## src/rtl/sw_ingress_port_if.sv

```systemverilog
`default_nettype none
// ============================================================================
// Module   : sw_ingress_port_if
// Brief    : Upstream/downstream handshake bundle for the switch ingress port
// Revision : 1.0
// ============================================================================
interface sw_ingress_port_if #(
    parameter int DW = 4
);
    logic          validrx;
    logic [2:0]    adr_i;
    logic [DW-1:0] dat_i;
    logic          ackrx;
    logic          validtx;
    logic [2:0]    adr_o;
    logic [DW-1:0] dat_o;
    logic          acktx;

    // master: upstream device plus fabric sink; slave: the ingress port itself
    modport master (
        output validrx, adr_i, dat_i, acktx,
        input  ackrx, validtx, adr_o, dat_o
    );

    modport slave (
        input  validrx, adr_i, dat_i, acktx,
        output ackrx, validtx, adr_o, dat_o
    );
endinterface
`default_nettype wire

```

## src/rtl/sw_ingress_port.sv

```systemverilog
`default_nettype none
// ============================================================================
// Module   : sw_ingress_port
// Brief    : Switch ingress port - filters illegal addresses into a show-ahead
//            FIFO toward the fabric, with saturating drop/forward counters
// Revision : 1.0
// ============================================================================
module sw_ingress_port #(
    parameter int DW    = 4,
    parameter int DEPTH = 4
) (
    input  wire                       clk_i,
    input  wire                       rst_i,
    sw_ingress_port_if.slave          bus,
    output logic [$clog2(DEPTH):0]    count_o,
    output logic [7:0]                err_cnt_o,
    output logic [7:0]                pkt_cnt_o
);
    localparam int               c_aw    = $clog2(DEPTH);
    localparam int               c_ew    = 3 + DW;
    localparam logic [c_aw:0]    c_depth = (c_aw + 1)'(DEPTH);

    logic [1:0]          r_rst_sync;
    logic                w_rst_n;
    logic [c_ew-1:0]     r_mem [DEPTH];
    logic [c_aw-1:0]     r_wptr;
    logic [c_aw-1:0]     r_rptr;
    logic [c_aw:0]       r_count;
    logic                r_ackrx;
    logic [7:0]          r_err_cnt;
    logic [7:0]          r_pkt_cnt;

    logic                w_xfer_in;
    logic                w_illegal;
    logic                w_push;
    logic                w_drop;
    logic                w_pop;
    logic [c_aw:0]       w_count_next;
    logic                w_ack_next;

    // Assert immediately, release two edges later so the first ack is delayed
    always_ff @(posedge clk_i or negedge rst_i) begin
        if (!rst_i) begin
            r_rst_sync <= 2'b00;
        end else begin
            r_rst_sync <= {r_rst_sync[0], 1'b1};
        end
    end

    assign w_rst_n = r_rst_sync[1];

    assign w_xfer_in = bus.validrx & r_ackrx;
    assign w_illegal = (bus.adr_i[1:0] == 2'b11);
    assign w_push    = w_xfer_in & ~w_illegal;
    assign w_drop    = w_xfer_in & w_illegal;
    assign w_pop     = (r_count != '0) & bus.acktx;

    always_comb begin
        w_count_next = r_count + {{c_aw{1'b0}}, w_push} - {{c_aw{1'b0}}, w_pop};
        // A current ack blocks the next one, so each transfer is a single pulse
        w_ack_next   = bus.validrx & ~r_ackrx & (w_count_next < c_depth);
    end

    always_ff @(posedge clk_i or negedge w_rst_n) begin
        if (!w_rst_n) begin
            r_ackrx   <= 1'b0;
            r_count   <= '0;
            r_wptr    <= '0;
            r_rptr    <= '0;
            r_err_cnt <= '0;
            r_pkt_cnt <= '0;
        end else begin
            r_ackrx <= w_ack_next;
            r_count <= w_count_next;
            if (w_push) begin
                r_wptr <= r_wptr + 1'b1;
            end
            if (w_pop) begin
                r_rptr <= r_rptr + 1'b1;
            end
            if (w_drop && (r_err_cnt != 8'hFF)) begin
                r_err_cnt <= r_err_cnt + 8'd1;
            end
            if (w_pop && (r_pkt_cnt != 8'hFF)) begin
                r_pkt_cnt <= r_pkt_cnt + 8'd1;
            end
        end
    end

    // Storage is left unreset; the occupancy count alone decides what is valid
    always_ff @(posedge clk_i) begin
        if (w_push) begin
            r_mem[r_wptr] <= {bus.adr_i, bus.dat_i};
        end
    end

    assign bus.ackrx                = r_ackrx;
    assign bus.validtx              = (r_count != '0);
    assign {bus.adr_o, bus.dat_o}   = r_mem[r_rptr];
    assign count_o                  = r_count;
    assign err_cnt_o                = r_err_cnt;
    assign pkt_cnt_o                = r_pkt_cnt;
endmodule
`default_nettype wire

```

## src/flat_wrapper.sv

```systemverilog
// flat-port wrapper written by rule: the top's interface ports become plain ports
module sw_ingress_port_flat 
#(
    parameter int DW    = 4,
    parameter int DEPTH = 4
)
  (clk_i, rst_i, count_o, err_cnt_o, pkt_cnt_o, bus_validrx, bus_adr_i, bus_dat_i, bus_acktx, bus_ackrx, bus_validtx, bus_adr_o, bus_dat_o);
  sw_ingress_port_if #(.DW(DW)) bus_i ();
  input  wire clk_i;
  input  wire rst_i;
  output logic [$clog2(DEPTH):0] count_o;
  output logic [7:0] err_cnt_o;
  output logic [7:0] pkt_cnt_o;
  input wire logic [$bits(bus_i.validrx)-1:0] bus_validrx;
  input wire logic [$bits(bus_i.adr_i)-1:0] bus_adr_i;
  input wire logic [$bits(bus_i.dat_i)-1:0] bus_dat_i;
  input wire logic [$bits(bus_i.acktx)-1:0] bus_acktx;
  output wire logic [$bits(bus_i.ackrx)-1:0] bus_ackrx;
  output wire logic [$bits(bus_i.validtx)-1:0] bus_validtx;
  output wire logic [$bits(bus_i.adr_o)-1:0] bus_adr_o;
  output wire logic [$bits(bus_i.dat_o)-1:0] bus_dat_o;
  assign bus_i.validrx = bus_validrx;
  assign bus_i.adr_i = bus_adr_i;
  assign bus_i.dat_i = bus_dat_i;
  assign bus_i.acktx = bus_acktx;
  assign bus_ackrx = bus_i.ackrx;
  assign bus_validtx = bus_i.validtx;
  assign bus_adr_o = bus_i.adr_o;
  assign bus_dat_o = bus_i.dat_o;
  sw_ingress_port #(.DW(DW), .DEPTH(DEPTH)) u_core (.clk_i(clk_i), .rst_i(rst_i), .bus(bus_i), .count_o(count_o), .err_cnt_o(err_cnt_o), .pkt_cnt_o(pkt_cnt_o));
endmodule
```

## config.mk

```make
export PLATFORM = asap7
export DESIGN_NAME = sw_ingress_port_flat
export DESIGN_NICKNAME = d
export VERILOG_FILES = /design/src/rtl/sw_ingress_port_if.sv /design/src/rtl/sw_ingress_port.sv /design/src/flat_wrapper.sv
export SDC_FILE = /design/constraint.sdc
export NUM_CORES = 1
export LEC_CHECK = 0
export ABC_AREA = 1
export BUFFER_PORTS_ARGS = -buffer_cell BUFx3_ASAP7_75t_R
export CORE_MARGIN = 1
export CORE_UTILIZATION = 40
export CORNER = BC
export DETAILED_ROUTE_END_ITERATION = 12
export GPL_TIMING_DRIVEN = 0
export SLEW_MARGIN = 20
export SYNTH_ARGS = -nofsm -noshare
export SYNTH_HDL_FRONTEND = slang
export SYNTH_SLANG_ARGS = --single-unit
```

## constraint.sdc

```tcl
# times in ps, capacitances in fF
create_clock -name clk_i -period 510 [get_ports clk_i]
set_clock_uncertainty 20 [all_clocks]
set_input_delay 51 -clock clk_i [delete_from_list [all_inputs] [get_ports clk_i]]
set_output_delay 51 -clock clk_i [all_outputs]
set_load 2 [all_outputs]
```

# Word level (Yosys, flattened, before mapping)
# Memories as Yosys holds them, arrays and structs flattened.
# Cells that the tools add are included.
[word_totals] ff_bits=26 out_inout_bits=28 inputBits=11 n_memories=1 mem_bits_rw=28 elab_cells=31
[classes] magnitude_cmp=1 bitwise_logic=8 n_mux=2 eq_ne=3 add_sub_neg=6 n_reduce_logical=3
[memory_table] memory="u_core.r_mem" depth=4 width=7 rd=1 rd_clocked_by_memory_dff=0 wr=1 line="sw_ingress_port.sv:25" source="logic [c_ew-1:0] r_mem [DEPTH];"
[ops] cell="$add 8x1->8 const B" count=2
[ops] cell="$ne 8x8->1 const B" count=2
[ops] cell="$and 1x1->1" count=6
[ops] cell="$add 2x1->2 const B" count=2
[ops] cell="$add 3x1->3" count=1
[ops] cell="$lt 3x3->1 const B" count=1
[ops] cell="$reduce_bool 3->1" count=1
[ops] cell="$sub 3x1->3" count=1
[ops] cell="$eq 2x2->1 const B" count=1
[ops] cell="$logic_and 1x1->1" count=2
[ops] cell="$mux 1" count=2
[ops] cell="$not 1->1" count=2

# Depth between registers and ports, before layout
# Gate-level depths: netlist of the first run.
[logic_depth] depth_word=7 mapped_depth=8 mapped_depth_nobuf=8

# Least setup slack after synthesis of the first run
# OpenSTA, ideal clock, no wires.
[synth_path] kind="register to register" from="register u_core.r_count[1], in the netlist u_core.count_o[1]" to="register u_core.r_ackrx, in the netlist u_core.bus.ackrx" n_path_buf=0 period_less_slack_ps=234.9 t_required_ps=475.1 stages_incl_launch_ff=9 path_slack_ps=275.1 setup_ps=14.9 arrival_time_ps=200.0 path_cell_list="DFFASRHQNx1 AND2x4 AOI21x1 NAND2x2 OA21x2 NOR2x1 FAx1 XNOR2x2 AND3x1"
[synth_between] elab_chain_cells=5 elab_cells_between_ends=6 classes_between="2 x add/sub; 1 x order compare; 2 x bitwise; 1 x reduce/logical"
[synth_lines] item="start: declaration" line="sw_ingress_port.sv:28" source="logic [c_aw:0] r_count;"
[synth_lines] item="start signal: assignment" line="sw_ingress_port.sv:74" source="r_count <= w_count_next;"
[synth_lines] item="branches (longest 2 deep; another with $add 3x1->3)"
[synth_lines] item="$sub 3x1->3 *" line="sw_ingress_port.sv:59" source="w_count_next = r_count + {{c_aw{1'b0}}, w_push} - {{c_aw{1'b0}}, w_pop};"
[synth_lines] item="$lt 3x3->1 *" line="sw_ingress_port.sv:61" source="w_ack_next = bus.validrx & ~r_ackrx & (w_count_next < c_depth);"
[synth_lines] item="$and 1x1->1 *" line="sw_ingress_port.sv:61"
[synth_lines] item="net u_core.w_ack_next" line="sw_ingress_port.sv:39" source="logic w_ack_next;"
[synth_lines] item="end signal: assignment" line="sw_ingress_port.sv:73" source="r_ackrx <= w_ack_next;"
[synth_lines] item="end: declaration" line="sw_ingress_port.sv:29" source="logic r_ackrx;"
# Mark *: on every way through the listed nets, which the timed path passes.
# A chain may end at the register's enable or synchronous reset.

# Worst setup path in the final report of the first run
[layout_path] from="register u_core.r_rptr[1]" to="output bus_adr_o[0]"
[layout_between] elab_chain_cells=1
[layout_lines] item="start: declaration" line="sw_ingress_port.sv:27" source="logic [c_aw-1:0] r_rptr;"
[layout_lines] item="start signal: assignment" line="sw_ingress_port.sv:79" source="r_rptr <= r_rptr + 1'b1;"
[layout_lines] item="$mem_v2 4x7"
[layout_lines] item="end: declaration" line="flat_wrapper.sv:20" source="output wire logic [$bits(bus_i.adr_o)-1:0] bus_adr_o;"
# No other way between the ends.

==> results by group, run 1 <==
Yosys
  – FFs w/ async S/R, synth: 48.1%
  – Cells after Synth: 274
  – Synth unique cells: 29
  – Synthesis-stage register bit count: 54
  – Syn avg cell area: 0.144 sq um
  – Synth warnings: 1
  – Syn Std Cell Area: 39.4 sq um
  – Register area share after synthesis: 45.8%
  – Synth Flop Type: DFFHQNx1

Route
  – DRC Markers: 0
  – Initial DRC count: 39
  – Vias per cell: 6.03
  – Drt total wl: 706 um
  – M3 WL post-DR: 340 um
  – Total number of vias: 2545
  – WL per Instance: 1.67 um
  – Remaining antenna violation count: 0
  – DRT Pass-1 Iters: 3
  – M2 wire length: approximately 290 um
  – DR WL M4: roughly 50 um

Global route
  – GRT overflow: 0
  – Largest net degree at the start of global routing: 25
  – Vias in the first global route: 2494
  – First-pass GRT wire length: approximately 1.2 mm
  – Global-route usage over all layers: 6.48%

Cells and area
  – Filler cell count: 531
  – Commonest non-fill, non-tap cells in the layout: 59 x AO21x1, 39 x BUFx3, 37 x OAI21x1
  – Final Net Count: 361
  – Synth-to-Final Area Change: 19.4%
  – Share of cells above drive strength 1: 28.9%
  – Diodes inserted: 0
  – Most common cell after layout, fill and taps aside: AO21x1

Setup path
  – Worst Path Arrival: 222 ps
  – CP max FO: 10
  – Crit. Startpoint: u_core.r_rptr[1]
  – CP Launch Type: flop
  – Crit path capture: bus_adr_o[0]
  – Worst setup path category: flop to primary output
  – WP data required: 439 ps
  – RR Startpoint: u_core.count_o[1]
  – Worst R2R End: u_core.bus.ackrx
  – Worst R2R Path Depth: 8
  – R2r setup slk: ~260 ps
  – CP Capture Type: primary output

Power
  – Leakage power: approximately 0.025 uW
  – Worst ir drop on vdd: 3.87 mV
  – Power Total: 855 uW
  – Power Dens Cells: 18200 mW/mm^2

Clock network
  – Clock Path Buffers: 2
  – Clock root cell: BUFx2
  – TritonCTS clock tree: done
  – CTS H-tree depth: 2
  – Num CTS Buffers: 5
  – Worst-path clk slew: 37 ps
  – Latest clock arrival within the worst-skew pair: around 44 ps
  – Num Clock Sinks: 54

Floorplanning
  – Row cnt: 36
  – Ports: 39
  – Die W: 11.9 um
  – Core ar.: 96.1 sq um
  – Die Y: roughly 12 um
  – Initial Util: 41.0%
  – DIE AREA: 142 sq um

Timing
  – # setup viols final: 0
  – Normalized max-slew margin: 51.5%
  – Fin. max-slew vios: 0
  – Fmax: 3410 MHz
  – Final hold violation count: 0
  – Final period utilization: 57.5%
  – RSZ-0062 raised after global routing: no
  – Tmin final: 293 ps
  – Setup TNS: 0 ps
  – Least-Margin Pin Slew: about 160 ps

Place
  – Post-DP HPWL: 504 um
  – Port bufs: 38
  – Routability Congestion: 0.536

Hold path
  – Worst min path class: primary input to flop

Run status
  – Outcome: finished clean

Run
  – Max-cap violation count: 0
-- synth_stat cells (2+ instances only) --
master / instances / share of area [%]
AO21x1: 59 / 13
OAI21x1: 37 / 11
INVx1: 31 / 3.4
DFFHQNx1: 28 / 21
DFFASRHQNx1: 26 / 25
NAND2x1: 24 / 5.3
XOR2x2: 15 / 6.1
NOR2x1: 7 / 1.6
BUFx2: 6 / 1.1
OA21x2: 5 / 1.3
NAND2x2: 4 / 1.5
AND4x2: 3 / 0.89
XNOR2x2: 3 / 1.2
AND2x4: 2 / 0.74
AND3x1: 2 / 0.44
AOI21x1: 2 / 0.59
BUFx6f: 2 / 0.74
INVx2: 2 / 0.30
INVx3: 2 / 0.37
INVx4: 2 / 0.44
NAND3x1: 2 / 0.81
NOR2x2: 2 / 0.74
NOR3x1: 2 / 0.81
-- cell families (layout without fill, tap and decap cells) --
group	Yosys count	after routing	synth area share [%]
buffers and inverters	47	97	7.00
other	1	27	0.111
flip-flops	54	54	45.8
XOR/XNOR	18	18	7.33
AND/OR/NAND/NOR	50	50	13.3
adder cells (fa/ha/maj)	1	1	0.518
AO/OA/AOI/OAI	103	103	26.0
-- cell type report --
type	instances	area (sq um)	area share (%)
Buffer	9	0.816	1.74
Clock buffer	7	0.714	1.52
Inverter	38	1.94	4.13
Timing Repair Buffer	42	3.62	7.69
Sequential cell	54	18.0	38.3
Clock inverter	1	0.0583	0.124
Multi-Input combinational cell	172	18.6	39.5
Tap cell	72	2.10	4.47
Tie cell	27	1.18	2.51
-- sequential cells by signal (all words and copies together) (netlist names) --
| register | flops |
|---|---|
| u_core.count_o | 3 |
| u_core.r_rptr | 2 |
| u_core.bus.ackrx | 1 |
| u_core.pkt_cnt_o | 8 |
| u_core.r_rst_sync | 2 |
| u_core.r_wptr | 2 |
| u_core.r_mem | 28 |
| u_core.err_cnt_o | 8 |
-- report_power, final --
| group | switching [uW] | total (uW) | leakage [uW] | internal, uW |
|---|---|---|---|---|
| Sequential | 56.2 | 328 | 0.00723 | 272 |
| Clock | 50.9 | 84.3 | 0.000576 | 33.4 |
| Combinational | 210 | 443 | 0.0172 | 232 |
-- what timing repair did --
action / CTS / global route
endpoints found under the hold margin: 3 / 0
hold buffers: 4 / 0
setup buffers: 0 / 0
gates resized for setup: 0 / 0
-- per-layer routing --
layer / GRT usage [%] / part of all wire [%] / up-vias
M1: - / - / 1012
M2: 14.2 / 41 / 1413
M3: 13.2 / 48 / 93
M4: 2.17 / 7.1 / 27
M5: 2.10 / 3.8 / 0
M6: 0 / 0 / 0
M7: 0 / 0 / -
-- critical path: stages (launching register included) --
cell and delay, ps:
DFFASRHQNx1 62, INVx1 25, BUFx2 30, AO21x1 20, AO21x1 17, NAND2x1 9, BUFx3 15
-- per-stage QoR --
step / hold WS [ps] / instance area, sq um / cells / utilization, % / worst slack (ps)
3_3_place_gp: 11.6 / 45.9 / 410 / 47.8 / 266
4_1_cts: 4.42 / 47.0 / 422 / 48.9 / 215
2_1_floorplan: 10.8 / 40.5 / 300 / - / 275
5_1_grt: 2.57 / 47.0 / 422 / 48.9 / 206
6_report: 4.43 / 47.0 / 422 / 48.9 / 217
3_5_place_dp: 12.0 / 45.9 / 410 / 47.8 / 266
-- worst min-delay path by stage --
stage | depth (start not counted) | slack [ps] | end | startpoint
6_report | 3 | 4 | u_core.r_mem[3][0] | bus_dat_i[0]
4_1_cts | 3 | 4 | u_core.r_mem[1][3] | bus_dat_i[3]
5_1_grt | 3 | 3 | u_core.r_mem[1][1] | bus_dat_i[1]
3_3_place_gp | 1 | 12 | u_core.r_rst_sync[1] | u_core.r_rst_sync[0]
2_1_floorplan | 1 | 11 | u_core.r_rst_sync[1] | u_core.r_rst_sync[0]
3_5_place_dp | 1 | 12 | u_core.r_rst_sync[1] | u_core.r_rst_sync[0]
No activity file was read; power rests on OpenSTA's default activity.
==> run 2, diff against run 1 <==
ABC_AREA = 0   (was 1)
clock period = 280 ps   (was 510 ps; I/O delays follow)
==> run 2 against run 1 <==
Compared with the run above:
- global-route usage shrank 0.27 points
- sequential power grew 88%
- worst hold slack lost 2.5 ps
- clock-buffer cell count is the same
- register-to-register slack lost 240 ps
- clock power grew 64%
- critical path type is now flop to flop
==> results by group, run 2 <==
Run status
  – Outcome: finished clean

Cells and area
  – Core Util, Final: 50.9% (+2.0 points)
  – Diodes inserted: 0 (unchanged)
  – Filler cell count: 527 (-0.75%)
  – Most common cell after layout, fill and taps aside: INVx1
  – Largest Register: u_core.r_mem
  – Commonest non-fill, non-tap cells in the layout: 44 x INVx1, 42 x BUFx3, 39 x NAND2x1
  – Final Net Count: 377 (+4.4%)
  – Area of the multi-input gates: 16.3 sq um (-12%)
  – Flip-flop count of the largest register after layout: 28 (unchanged)
  – Storage element area: 18.0 sq um (unchanged)
  – Share of cells above drive strength 1: 37.4% (+8.6 points)
  – Synth-to-Final Area Change: 23.6%

Yosys
  – Synth Flop Type: DFFHQNx1
  – Simple-gate share of the synthesized area: 21.3% (+8.0 points)
  – Syn avg cell area: 0.138 sq um (-3.9%)
  – Top post-synthesis cells by area: DFFASRHQNx1 26%, DFFHQNx1 22%, NAND2x1 9.1%
  – Synth warnings: 1 (unchanged)
  – Synth top area share: 26.3% (+1.3 points)
  – Compound-gate portion of the synthesized area: 17.3% (-8.6 points)
  – Syn Std Cell Area: 37.4 sq um (-5.0%)
  – Cells after Synth: 271 (-1.1%)
  – Area share of fa/ha/maj cells after synthesis: 0.545% (+0.027 points)
  – Leading area contributor after synthesis: DFFASRHQNx1
  – Most common cell in the synthesized netlist: INVx1
  – Register area share after synthesis: 48.1% (+2.4 points)
  – Xor and xnor area share after synthesis: 4.29% (-3.0 points)
  – Top post-synthesis cells by count: 44 x INVx1, 39 x NAND2x1, 33 x OA21x2
  – Main combinational cell family by area after synthesis: simple AND/OR/NAND/NOR gates
  – FFs w/ async S/R, synth: 48.1% (unchanged)
  – Synthesis-stage register bit count: 54 (unchanged)
  – Synth unique cells: 24 (-17%)

Global route
  – First-pass GRT wire length: 1.10 mm (-5.2%)
  – Global-route usage over all layers: 6.21% (-0.27 points)
  – Global routing usage on M4: 2.34% (+0.17 points)
  – Largest net degree at the start of global routing: 25 (unchanged)
  – Vias in the first global route: 2394 (-4.0%)
  – M3 Use GR: 12.1% (-1.0 points)
  – GR M2 Demand/Resource: 13.9% (-0.32 points)
  – GRT overflow: 0 (unchanged)
  – Gr busiest metal: M2

Floorplanning
  – Die W: 11.7 um (-2.1%)
  – Core ar.: 90.8 sq um (-5.4%)
  – DIE AREA: 136 sq um (-4.1%)
  – Initial Util: 41.2% (+0.20 points)
  – Die Y: 11.7 um (-2.1%)
  – Ports: 39 (unchanged)
  – Row cnt: 35 (-2.8%)

Clock network
  – TritonCTS clock tree: done
  – Latest clock arrival within the worst-skew pair: 43 ps (about the same)
  – Num CTS Buffers: 5 (unchanged)
  – Post-cts sizing count: 0 (unchanged)
  – CTS H-tree depth: 2 (unchanged)
  – Worst-path clk slew: 34 ps (-3 ps)
  – Clock root cell: BUFx2
  – Clock Path Buffers: 2 (unchanged)
  – Post-CTS Setup Inserts: 0 (unchanged)
  – Num Clock Sinks: 54 (unchanged)

Route
  – Drt total wl: 663 um (-6.1%)
  – WL per Instance: 1.52 um (-9.1%)
  – Remaining antenna violation count: 0 (unchanged)
  – Total number of vias: 2529 (-0.63%)
  – M3 WL post-DR: 302 um (-11%)
  – Vias per cell: 5.80 (-3.8%)
  – DRC Markers: 0 (unchanged)
  – Initial DRC count: 45 (+15%)
  – DR WL M4: 52 um (+4.0%)
  – DRT Pass-1 Iters: 3 (unchanged)
  – M2 wire length: 285 um (-0.70%)

Place
  – Port bufs: 38 (unchanged)
  – Routability Congestion: 0.515 (-3.9%)
  – Setup Slack @ Placement: 24.0 ps (-242 ps)
  – Post-DP HPWL: 470 um (-6.7%)

Setup path
  – Peak per-stage delay on the critical path: 59 ps (-3 ps)
  – CP max FO: 6 (-4)
  – CP Cell Sequence: AND3x1 > OR3x1 > OAI21x1 > AND2x2 > FAx1 > XNOR2x2 > XNOR2x2 > NOR3x1
  – CP Launch Type: flop
  – Worst Path Arrival: 271 ps (+49 ps)
  – Crit-path most repeated cell: XNOR2x2
  – Worst setup path category: flop to flop
  – CP Capture Type: flop
  – Critical-path top delay cell: DFFASRHQNx1
  – WP data required: 289 ps (-150 ps)

Timing
  – RSZ-0062 raised after global routing: no
  – Worst setup margin: 18.0 ps (-199 ps)
  – # setup viols final: 0 (unchanged)
  – Hold slack: 1.91 ps (-2.52 ps)
  – Final hold violation count: 0 (unchanged)
  – Least-Margin Pin Slew: 146 ps (-9.37 ps)
  – Tmin final: between 200 and 300 ps
  – Fmax: around 3800 MHz
  – Normalized max-slew margin: 54.4% (+2.9 points)
  – Final period utilization: 93.6%
  – Setup TNS: 0 ps (unchanged)
  – Fin. max-slew vios: 0 (unchanged)

Power
  – Sequential power share: 41.7% (+3.3 points)
  – Power Internal: 960 uW (+79%)
  – NetSw: 519 uW (+63%)
  – Clock share of power: 9.3% (-0.6 points)
  – Sw frac: 35.1% (-2.1 points)
  – Worst ir drop on vdd: 7.92 mV (+100%)
  – Power Total: 1480 uW (+73%)
  – Leakage power: 0.0261 uW (+4.2%)
  – Combinational power share: 49.0% (-2.8 points)
  – Power Dens Cells: 32000 mW/mm^2 (+76%)

Run
  – Max-cap violation count: 0 (unchanged)

Hold path
  – Worst min path class: primary input to flop
[run 2: changes by cell type in the layout (fill, tap and decap cells not counted), moves of 4 or more]
cell / previous run / this run
OA211x2: 0 / 7
OAI21x1: 37 / 5
OA21x2: 5 / 33
OR5x1: 0 / 7
AO21x1: 59 / 17
INVx1: 31 / 44
XOR2x2: 15 / 2
XNOR2x2: 3 / 8
NAND2x1: 24 / 39
NAND2x2: 4 / 0
AND2x2: 0 / 7
OR3x1: 0 / 11
BUFx2: 15 / 31
OR4x1: 1 / 7
[run 2: final timing paths]
path / startpoint / cells past startpoint / endpoint / slack (ps)
setup / recovery: u_core.count_o[1] / 8 / u_core.bus.ackrx / 18
hold / removal: bus_acktx / 4 / u_core.count_o[0] / 2
setup reg to reg: u_core.count_o[1] / 8 / u_core.bus.ackrx / 18
hold reg to reg: u_core.r_rst_sync[0] / 1 / u_core.r_rst_sync[1] / 12
max in group asynchronous: u_core.r_rst_sync[1] / 1 / u_core.pkt_cnt_o[1] / 167
min in group asynchronous: rst_i / 6 / u_core.r_rst_sync[0] / 6
[run 2: kinds of logic after synthesis]
| kind of cell | Yosys count |
|---|---|
| compound gates | 64 |
| xor+xnor | 10 |
| fa+ha+maj | 1 |
| buf+inv | 55 |
| flops | 54 |
| other cells | 1 |
| simple gates | 86 |
[run 2: layer usage]
metal	up-vias	part of all wire [%]
M1	1038	-
M2	1368	43
M3	97	46
M4	26	7.8
M5	0	3.3
M6	0	0
M7	-	0
[run 2: area by class of cell]
class / count / area share, %
tap: 70 / 4.41
multi-input combinational: 161 / 35.2
sequential: 54 / 38.9
inverter: 44 / 4.16
clock inverter: 1 / 0.158
timing repair buffer: 61 / 10.8
buffer: 11 / 2.49
clock buffer: 7 / 1.29
tie: 27 / 2.55
[run 2: through the flow]
step / std cells / cell area (sq um)
3_5_place_dp: 405 / 43.9
3_3_place_gp: 405 / 43.9
5_1_grt: 436 / 46.3
6_report: 436 / 46.3
2_1_floorplan: 297 / 38.6
4_1_cts: 436 / 46.3
[run 2: worst max-delay path, delay by kind of cell, from the launching register on]
| kind | cells | cell delay, ps |
|---|---|---|
| DFF | 1 | 59 |
| xor gates and xnor gates | 2 | 52 |
| AOI/OAI and AO/OA | 1 | 14 |
| adders and majority gates | 1 | 17 |
| and+or+nand+nor | 4 | 86 |
[run 2: power groups by stage]
stage          Combinational [uW]  Clock [uW]  Sequential (uW)
2_1_floorplan                 560           0              613
3_3_place_gp                  718           0              628
3_5_place_dp                  724           0              628
4_1_cts                       733         142              617
5_1_grt                       761         148              627
6_report                      725         138              616
[run 2: what timing repair did]
| action | 4_1_cts | 5_1_grt |
|---|---|---|
| endpoints found under the setup margin | 0 | 0 |
| hold endpoints to repair | 36 | 0 |
| hold buffers | 23 | 0 |
==> run 3, diff against run 2 <==
BUFFER_PORTS_ARGS = not set   (was -buffer_cell BUFx3_ASAP7_75t_R)
DONT_BUFFER_PORTS = 1   (was not set)
==> run 3 against run 2 <==
Compared with the run above:
- sequential share of layout area grew 1.3 points
- flip-flop and latch count is the same
- wire length grew 2.1%
- non-clock buffer count shrank 19
- first-iteration DRC count shrank 16%
- die area is the same
- register-to-register slack is essentially flat
- power shrank 2.0%
- clock power grew 43%
- largest cell class unchanged
- highest routed layer unchanged
==> results by group, run 3 (same netlist as run 2, synthesis figures left out) <==
Run status
  – Outcome: finished clean

Timing
  – Final period utilization: 93.1% (-0.47 points)
  – Setup TNS: 0 ps (unchanged)
  – Fmax: 3840 MHz (+0.51%)
  – Fin. max-slew vios: 0 (unchanged)
  – RSZ-0062 raised after global routing: no
  – Worst setup margin: 19.3 ps (+1.32 ps)
  – Normalized max-slew margin: 55.3% (+0.87 points)
  – Least-Margin Pin Slew: 143 ps (-2.78 ps)
  – Tmin final: 261 ps (-1.32 ps)
  – Final hold violation count: 0 (unchanged)
  – # setup viols final: 0 (unchanged)

Cells and area
  – Share of cells above drive strength 1: 34.0% (-3.4 points)
  – Commonest non-fill, non-tap cells in the layout: 50 x BUFx2, 44 x INVx1, 39 x NAND2x1
  – Flip-flop count of the largest register after layout: 28 (unchanged)
  – Final Net Count: 358 (-5.0%)
  – Area of the multi-input gates: 16.3 sq um (unchanged)
  – Largest Register: u_core.r_mem
  – Diodes inserted: 0 (unchanged)
  – Most common cell after layout, fill and taps aside: BUFx2
  – Storage element area: 18.0 sq um (unchanged)
  – Synth-to-Final Area Change: 19.7%
  – Filler cell count: 521 (-1.1%)

Power
  – Sequential power share: 42.6% (+0.9 points)
  – NetSw: 511 uW (-1.6%)
  – Sw frac: 35.2% (+0.16 points)
  – Power Dens Cells: 32400 mW/mm^2 (+1.2%)
  – Clock share of power: 13.6% (+4.3 points)
  – Power Internal: 939 uW (-2.3%)
  – Leakage power: 0.0246 uW (-5.6%)
  – Worst ir drop on vdd: 7.42 mV (-6.2%)
  – Combinational power share: 43.8% (-5.2 points)

Route
  – Total number of vias: 2479 (-2.0%)
  – Drt total wl: 677 um (+2.1%)
  – Initial DRC count: 38 (-16%)
  – Remaining antenna violation count: 0 (unchanged)
  – DRC Markers: 0 (unchanged)
  – Vias per cell: 5.94 (+2.5%)
  – DRT Pass-1 Iters: 4 (+1)
  – WL per Instance: 1.62 um (+6.8%)

Setup path
  – Worst R2R Path Depth: 8 (unchanged)
  – Worst setup path category: flop to flop
  – CP Launch Type: flop
  – RR Startpoint: u_core.count_o[1]
  – Crit. Startpoint: u_core.count_o[1]
  – Crit path capture: u_core.bus.ackrx
  – CP max FO: 6 (unchanged)
  – R2r setup slk: 19 ps (about the same)
  – WP data required: 291 ps (+2 ps)
  – Worst R2R End: u_core.bus.ackrx
  – CP Capture Type: flop
  – Worst Path Arrival: 272 ps (about the same)

Floorplanning
  – Initial Util: 41.2% (unchanged)
  – Die W: 11.7 um (unchanged)
  – Row cnt: 35 (unchanged)
  – DIE AREA: 136 sq um (unchanged)
  – Die Y: 11.7 um (unchanged)
  – Core ar.: 90.8 sq um (unchanged)
  – Ports: 39 (unchanged)

Place
  – Port bufs: 0 (-100%)
  – Setup Slack @ Placement: 24.0 ps (+0.0818 ps)
  – Post-DP HPWL: 465 um (-1.0%)
  – Routability Congestion: 0.513 (-0.37%)

Run
  – Max-cap violation count: 0 (unchanged)

Global route
  – Global-route usage over all layers: 6.37% (+0.16 points)
  – First-pass GRT wire length: 1.12 mm (+1.8%)
  – GRT overflow: 0 (unchanged)
  – Largest net degree at the start of global routing: 25 (unchanged)
  – Vias in the first global route: 2402 (+0.33%)

Clock network
  – Latest clock arrival within the worst-skew pair: 45 ps (about the same)
  – CTS H-tree depth: 2 (unchanged)
  – Num CTS Buffers: 5 (unchanged)
  – Worst-path clk slew: 38 ps (+4 ps)
  – Clock root cell: BUFx2
  – Post-CTS Setup Inserts: 0 (unchanged)
  – Clock Path Buffers: 2 (unchanged)
  – Num Clock Sinks: 54 (unchanged)
  – TritonCTS clock tree: done

Hold path
  – Worst min path class: primary input to flop
==> run 3: how the worst min path moves through the flow <==
stage,start,to,cells past startpoint
detailed placement,rst_i,u_core.r_rst_sync[1],0
floorplan,rst_i,u_core.r_rst_sync[0],0
global placement,rst_i,u_core.r_rst_sync[0],0
finish,bus_dat_i[3],u_core.r_mem[2][3],4
global route,bus_dat_i[3],u_core.r_mem[2][3],4
CTS,bus_dat_i[3],u_core.r_mem[2][3],4
==> run 3: power groups by stage <==
stage | Clock [uW] | Combinational, uW | Sequential (uW)
floorplan | 0 | 560 | 613
global placement | 0 | 599 | 627
detailed placement | 0 | 604 | 629
CTS | 200 | 639 | 618
global route | 207 | 667 | 628
finish | 198 | 635 | 617
==> run 3: critical path: stages, from the launching register on <==
cell         delay (ps)
DFFASRHQNx1          60
AND3x1               32
OR3x1                25
OAI21x1              13
AND2x2               18
FAx1                 17
XNOR2x2              25
XNOR2x2              27
NOR3x1               10
==> run 3: what timing repair did <==
| action | CTS | global route |
|---|---|---|
| gates resized for setup | 0 | 0 |
| hold endpoints to repair | 46 | 0 |
| hold buffers | 42 | 0 |
==> run 3: layout make-up <==
type | count | share of cell area, %
Buffer | 11 | 2.57
Clock buffer | 7 | 2.31
Clock inverter | 1 | 0.195
Inverter | 44 | 4.30
Multi-Input combinational cell | 161 | 36.4
Sequential cell | 54 | 40.2
Tap cell | 70 | 4.56
Tie cell | 27 | 2.64
Timing Repair Buffer | 42 | 6.84
==> run 3: routing by layer <==
| layer | GRT usage, % | vias up | share of wire, % | routed length, um |
|---|---|---|---|---|
| M6 | 0 | 0 | 0 | 0 |
| M2 | 14.3 | 1357 | 41 | 277 |
| M1 | - | 1000 | - | - |
| M4 | 2.45 | 24 | 8.0 | 54 |
| M5 | 1.62 | 0 | 3.0 | 20 |
| M7 | 0 | - | 0 | 0 |
| M3 | 12.6 | 98 | 48 | 325 |
==> run 3: through the flow <==
stage	utilization [%]	total power (uW)	std cells	area (sq um)	hold WS [ps]
CTS	49.3	1460	417	44.8	0.186
global placement	44.7	1230	367	40.6	-8.86
global route	49.3	1500	417	44.8	0.0237
finish	49.3	1450	417	44.8	1.74
floorplan	-	1170	297	38.6	-8.90
detailed placement	44.7	1230	367	40.6	-8.85
